==> src/rtl/gate_pipe_unit.sv <==
// gate_pipe_unit: bitwise logic unit with a zero-latency result path and a
// STAGES-deep valid/ready registered copy of the same result, plus an accept counter.
module gate_pipe_unit #(
  parameter int unsigned WIDTH  = 8,
  parameter int unsigned STAGES = 2,
  parameter int unsigned CNT_W  = 16
) (
  input  logic             clk,
  input  logic             rst,
  input  logic             in_valid,
  output logic             in_ready,
  input  logic [WIDTH-1:0] a,
  input  logic [WIDTH-1:0] b,
  input  logic [2:0]       op,
  output logic [WIDTH-1:0] y_comb,
  output logic             out_valid,
  input  logic             out_ready,
  output logic [WIDTH-1:0] y_reg,
  output logic [2:0]       y_op,
  output logic [CNT_W-1:0] out_count
);

  localparam int unsigned OP_W = 3;
  localparam int unsigned LAST = STAGES - 1;

  logic             stg_valid [STAGES];
  logic [WIDTH-1:0] stg_data  [STAGES];
  logic [OP_W-1:0]  stg_op    [STAGES];
  logic             en;

  // Operand logic; shared by the wire path and the stage-0 capture.
  always_comb begin
    y_comb = '0;
    case (op)
      3'd0:    y_comb = a & b;
      3'd1:    y_comb = a | b;
      3'd2:    y_comb = a ^ b;
      3'd3:    y_comb = ~(a & b);
      3'd4:    y_comb = ~(a | b);
      3'd5:    y_comb = ~(a ^ b);
      3'd6:    y_comb = ~a;
      default: y_comb = a & ~b;
    endcase
  end

  // The whole pipe moves as one; bubbles are shifted, never collapsed.
  assign en       = !stg_valid[LAST] || out_ready;
  assign in_ready = en;

  always_ff @(posedge clk) begin
    if (rst) begin
      stg_valid[0] <= 1'b0;
      stg_data[0]  <= '0;
      stg_op[0]    <= '0;
    end else if (en) begin
      stg_valid[0] <= in_valid;
      stg_data[0]  <= y_comb;
      stg_op[0]    <= op;
    end
  end

  for (genvar k = 1; k < STAGES; k++) begin : g_stage
    always_ff @(posedge clk) begin
      if (rst) begin
        stg_valid[k] <= 1'b0;
        stg_data[k]  <= '0;
        stg_op[k]    <= '0;
      end else if (en) begin
        stg_valid[k] <= stg_valid[k-1];
        stg_data[k]  <= stg_data[k-1];
        stg_op[k]    <= stg_op[k-1];
      end
    end
  end

  // Completed-result counter; wraps silently.
  always_ff @(posedge clk) begin
    if (rst) begin
      out_count <= '0;
    end else if (stg_valid[LAST] && out_ready) begin
      out_count <= out_count + CNT_W'(1);
    end
  end

  assign out_valid = stg_valid[LAST];
  assign y_reg     = stg_data[LAST];
  assign y_op      = stg_op[LAST];

endmodule

==> config.mk <==
export PLATFORM = asap7
export DESIGN_NAME = gate_pipe_unit
export DESIGN_NICKNAME = d
export VERILOG_FILES = /design/src/rtl/gate_pipe_unit.sv
export SDC_FILE = /design/constraint.sdc
export NUM_CORES = 1
export LEC_CHECK = 0
export BUFFER_PORTS_ARGS = -buffer_cell BUFx4_ASAP7_75t_R
export CORE_UTILIZATION = 40
export CORNER = WC
export CTS_CLUSTER_SIZE = 24
export DETAILED_ROUTE_END_ITERATION = 12
export HOLD_SLACK_MARGIN = 2.0
export MAX_ROUTING_LAYER = M5
export PLACE_DENSITY = 0.65
export SLEW_MARGIN = 20
export SYNTH_ARGS = -nofsm -noshare
export SYNTH_HDL_FRONTEND = slang
export SYNTH_SLANG_ARGS = --single-unit
==> constraint.sdc <==
# times in ps, capacitances in fF
create_clock -name clk -period 780 [get_ports clk]
set_clock_uncertainty 20 [all_clocks]
set_input_delay 156 -clock clk [delete_from_list [all_inputs] [get_ports clk]]
set_output_delay 156 -clock clk [all_outputs]
set_load 1 [all_outputs]
# Word level (Yosys, flattened, before mapping)
# Memory sizes are Yosys's and may differ from the RTL's.
# Cells that the tools add are included.
dict set report classes {
  n_addsub 1
  n_eq_ne 6
  muxes 12
  bitwise_logic 15
  reduce_logical 4
}
# op n
set op_table {}
lappend op_table {{$pmux 8 s7} 1}
lappend op_table {{$not 8->8} 5}
lappend op_table {{$add 16x1->16 const B} 1}
lappend op_table {{$and 8x8->8} 2}
lappend op_table {{$mux 8} 2}
lappend op_table {{$eq 3x3->1 const B} 3}
lappend op_table {{$or 8x8->8} 1}
lappend op_table {{$xor 8x8->8} 1}
lappend op_table {{$mux 1} 7}
lappend op_table {{$eq 3x2->1 const B} 2}
lappend op_table {{$mux 3} 2}
lappend op_table {{$or 1x1->1} 6}
lappend op_table {{$eq 3x1->1 const B} 1}
lappend op_table {{$logic_not 3->1} 1}
lappend op_table {{$logic_and 1x1->1} 1}
lappend op_table {{$logic_not 1->1} 1}
lappend op_table {{$logic_or 1x1->1} 1}
dict set report totals {
  regBits 16
  mem_bits_rw 24
  word_cells 42
  memories 3
}
# memory words word_bits read_ports rd_clocked_by_memory_dff wr line
set mem_list {}
lappend mem_list {stg_data 2 8 2 0 2 27} ;# logic [WIDTH-1:0] stg_data [STAGES];
lappend mem_list {stg_op 2 3 2 0 2 28} ;# logic [OP_W-1:0] stg_op [STAGES];
lappend mem_list {stg_valid 2 1 2 0 2 26} ;# logic stg_valid [STAGES];

# Logic depth before layout (Yosys ltp)
dict set report depth {
  word_depth 6
  mapped_depth 6
}

# Worst setup path after synthesis
# No wires, ideal clock.
dict set report synth_timing {
  kind {input-to-output}
  startpoint {in op[0]}
  endpoint {out y_comb[0]}
  arrival_time_ps 401.7
  required_time_ps 604.0
  slack_ps 202.3
  path_stages 5
  path_buffers 2
  path_cell_list {BUFx2 -> OA211x2 -> OR4x1 -> OA211x2 -> BUFx2}
}
dict set report synth_via {
  elab_chain_cells 2
  elab_cells_between_ends 8
}
# item line
set synth_lines {}
lappend synth_lines {{from (decl)} 14} ;# input logic [2:0] op,
lappend synth_lines {{$eq 3x3->1, or another cell as far along} 34} ;# case (op)
lappend synth_lines {{$pmux 8 s7 (*)} 34}
lappend synth_lines {{to (decl)} 15} ;# output logic [WIDTH-1:0] y_comb,
# Every way passes the cells marked *; elsewhere a longest branch is shown, timed or not.

# Worst setup path in the final report
dict set report layout_timing {
  startpoint {in op[1]}
  endpoint {out y_comb[1]}
}
# Same word-level chain as after synthesis.

==> run_results.csv <==
group,metric,value,unit
cells_and_area,stdcell_area,42.0,um2
worst_hold_path,hold_class,"reg2reg",
setup_path,crit_type,"in2out",
floorplanning,io_pins,60,
setup_path,r2r_cells,4,
global_routing,grt_pass1_vias,2595,
timing,fin_crit_sh,86.6,%
routing,drtAntennaViolNets,0,
timing,finalSetupViolCount,0,
cells_and_area,drive_gt1_share,44.2,%
timing,fin_crit,676,ps
setup_path,rr_endpoint,"out_count[8]",
routing,num_vias,2715,
global_routing,grt_max_degree,28,
logic_synthesis,synth_commonest_cells,"INVx1 (49), BUFx2 (46), DFFHQNx1 (40), OA211x2 (40), OR3x1 (21)",
cells_and_area,diodes,0,
floorplanning,die_w,11.6,um
logic_synthesis,seq_area_frac_synth,31.8,%
logic_synthesis,synth_xor_area_share,1.31,%
routing,firstDrtPassIters,3,
logic_synthesis,ys_types,26,
timing,fmaxAchievable,1480,MHz
logic_synthesis,synth_nets,343,
logic_synthesis,synth-compound-area-share,24.3,%
logic_synthesis,ys_seq_elements,40,
cts,cts_root_buf,"BUFx2",
placed_design,io_buffers,59,
setup_path,cp.required,604,ps
placed_design,dp_hpwl,492,um
cells_and_area,nNetsFinal,364,
setup_path,crit_slowest_cell,"BUFx2",
global_routing,grt_usage,8.13,%
floorplanning,core-area,89.8,um2
global_routing,grt_first_pass_wirelength,1120,um
routing,avgRoutedWirePerCell,1.62,um
cts,cts_buffers,5,
cts,cts_setup_buffers,0,
cts,clkTransAtPathRegs,57,ps
global_routing,overflow,0,
logic_synthesis,ys_top_cells_by_area,"DFFHQNx1 (32%), OA211x2 (13%), BUFx2 (9.1%)",
setup_path,crit_arrival,500,ps
logic_synthesis,synth.top_cell.area_share,31.8,%
logic_synthesis,synth_comb_area_leader,"compound AO/OA/AOI/OAI gates",
cells_and_area,area_growth,14.5,%
worst_hold_path,holdPathEnd,"stg_valid[1]",
timing,rsz0062_at_grt,"false",
floorplanning,dieArea,134,um2
cts,ctsResizeCount,0,
cts,cts_num_sinks,40,
routing,first_iter_violations,72,
cts,hold_buffers,0,
logic_synthesis,syn_area,36.7,um2
logic_synthesis,syn-mean-instance-area,0.115,um2
logic_synthesis,synth_warnings,1,
logic_synthesis,netlist_instances,320,
power_and_ir_drop,totalPowerFinal,0.103,mW
timing,hold_viol_final,0,
timing,relSlewSlack,48.6,%
setup_path,cp-start-kind,"input pin",
floorplanning,rows,35,
routing,drt_wl_total,666,um
power_and_ir_drop,ir_drop,0.817,mV
cts,clk_latency,80,ps
routing,drc,0,
logic_synthesis,synth.most_common_cell,"INVx1",
worst_hold_path,hp-start,"stg_valid[0]",
outcome,status,"complete, no violations",
floorplanning,start_util,40.9,%
logic_synthesis,synth_fa_ha_area_share,2.86,%
job,drv_cap,0,
logic_synthesis,synth_simple_gate_area_share,23.6,%
cts,h-tree-depth,2,
logic_synthesis,async_flop_share,0,%
worst_hold_path,worstHoldPathCells,1,
logic_synthesis,synthFlopType,"DFFHQNx1",
placed_design,placed_area,41.3,um2
cts,cts.path.max_buffers,2,
timing,max_slew.worst_pin.slew,165,ps
setup_path,crit_path_end_kind,"output port",
power_and_ir_drop,p_leak,554,nW
routing,viasPerCell,6.59,
floorplanning,chipHeight,11.6,um
setup_path,cp_cell_sequence,"BUFx4 > BUFx2 > OA211x2 > OR4x1 > OA211x2 > BUFx4",
setup_path,cp_max_fo,20,
setup_path,rrSetupSlack,335,ps
timing,setup_tns,0,ps
setup_path,r2r-start,"out_count[3]",
power_and_ir_drop,p_per_area,2450,nW/um2
setup_path,max_stage_delay,66,ps
cts,cts_tree,"done",
timing,slew_violations,0,
placed_design,gp_congestion,0.533,
logic_synthesis,synth_top_area_cell,"DFFHQNx1",
[stage by stage]
step | hold slack (ps) | setup slack (ps) | std cells | util [%]
floorplan | 60.0 | 202 | 320 | -
global placement | 63.4 | 107 | 404 | 46.0
detailed placement | 64.3 | 107 | 404 | 46.0
CTS | 58.9 | 106 | 412 | 46.8
global route | 60.8 | 95.3 | 412 | 46.8
finish | 57.4 | 104 | 412 | 46.8
[critical path, delay by kind of cell]
| kind | cells | cell delay (ps) |
|---|---|---|
| AO/OA/AOI/OAI | 2 | 120 |
| buffers and inverters | 3 | 157 |
| AND/OR/NAND/NOR | 1 | 62 |
[registers in the layout, indices dropped and copies added (netlist names)]
signal	cells
stg_valid	2
stg_data	16
out_count	16
stg_op	6
[cell families after synthesis]
logic type	Yosys count
buf+inv	99
simple gates	91
compound gates	79
flops	40
fa+ha+maj	8
xor+xnor	3
[power by group]
part | switching [mW] | total [mW] | internal (mW)
Clock | 0.0155 | 0.0262 | 0.0108
Sequential | 0.00138 | 0.0519 | 0.0504
Combinational | 0.0102 | 0.0248 | 0.0142
Total | 0.0271 | 0.103 | 0.0753
[routing by layer]
layer | wire (um) | global-route usage [%] | share of wire (%)
M7 | 0 | - | 0
M3 | 318 | 12.5 | 48
M5 | 29 | 2.37 | 4.4
M6 | 0 | - | 0
M2 | 283 | 13.8 | 42
M4 | 34 | 1.72 | 5.1
[final cells by class]
class / count / area [um2]
clock buffer: 7 / 0.642
clock inverter: 1 / 0.0729
fill: 496 / 47.8
inverter: 50 / 2.20
multi-input combinational: 181 / 19.1
sequential: 40 / 11.7
tap: 70 / 2.04
timing repair buffer: 63 / 6.31
[worst max-delay path by stage]
stage | start | end | slack, ps | cells past startpoint
after floorplan | op[0] | y_comb[0] | 202 | 5
after global placement | op[1] | y_comb[4] | 107 | 6
after detailed placement | op[1] | y_comb[4] | 107 | 6
after CTS | op[1] | y_comb[4] | 106 | 6
after global routing | op[1] | y_comb[4] | 95 | 6
final | op[1] | y_comb[1] | 104 | 6
[cells in the final DEF, fill, tap and decap left out, drive strengths merged, types with 6 or more instances in the layout]
| cell | n |
|---|---|
| MAJ | 8 |
| AND4 | 8 |
| AO32 | 8 |
| INV | 51 |
| BUF | 70 |
| OA211 | 40 |
| DFFHQN | 40 |
| OR4 | 13 |
| OAI21 | 10 |
| NOR2 | 12 |
| OR3 | 21 |
| NAND2 | 17 |
| OA21 | 17 |
| AND3 | 6 |
Note: power is estimated with default switching activity, not from simulation.
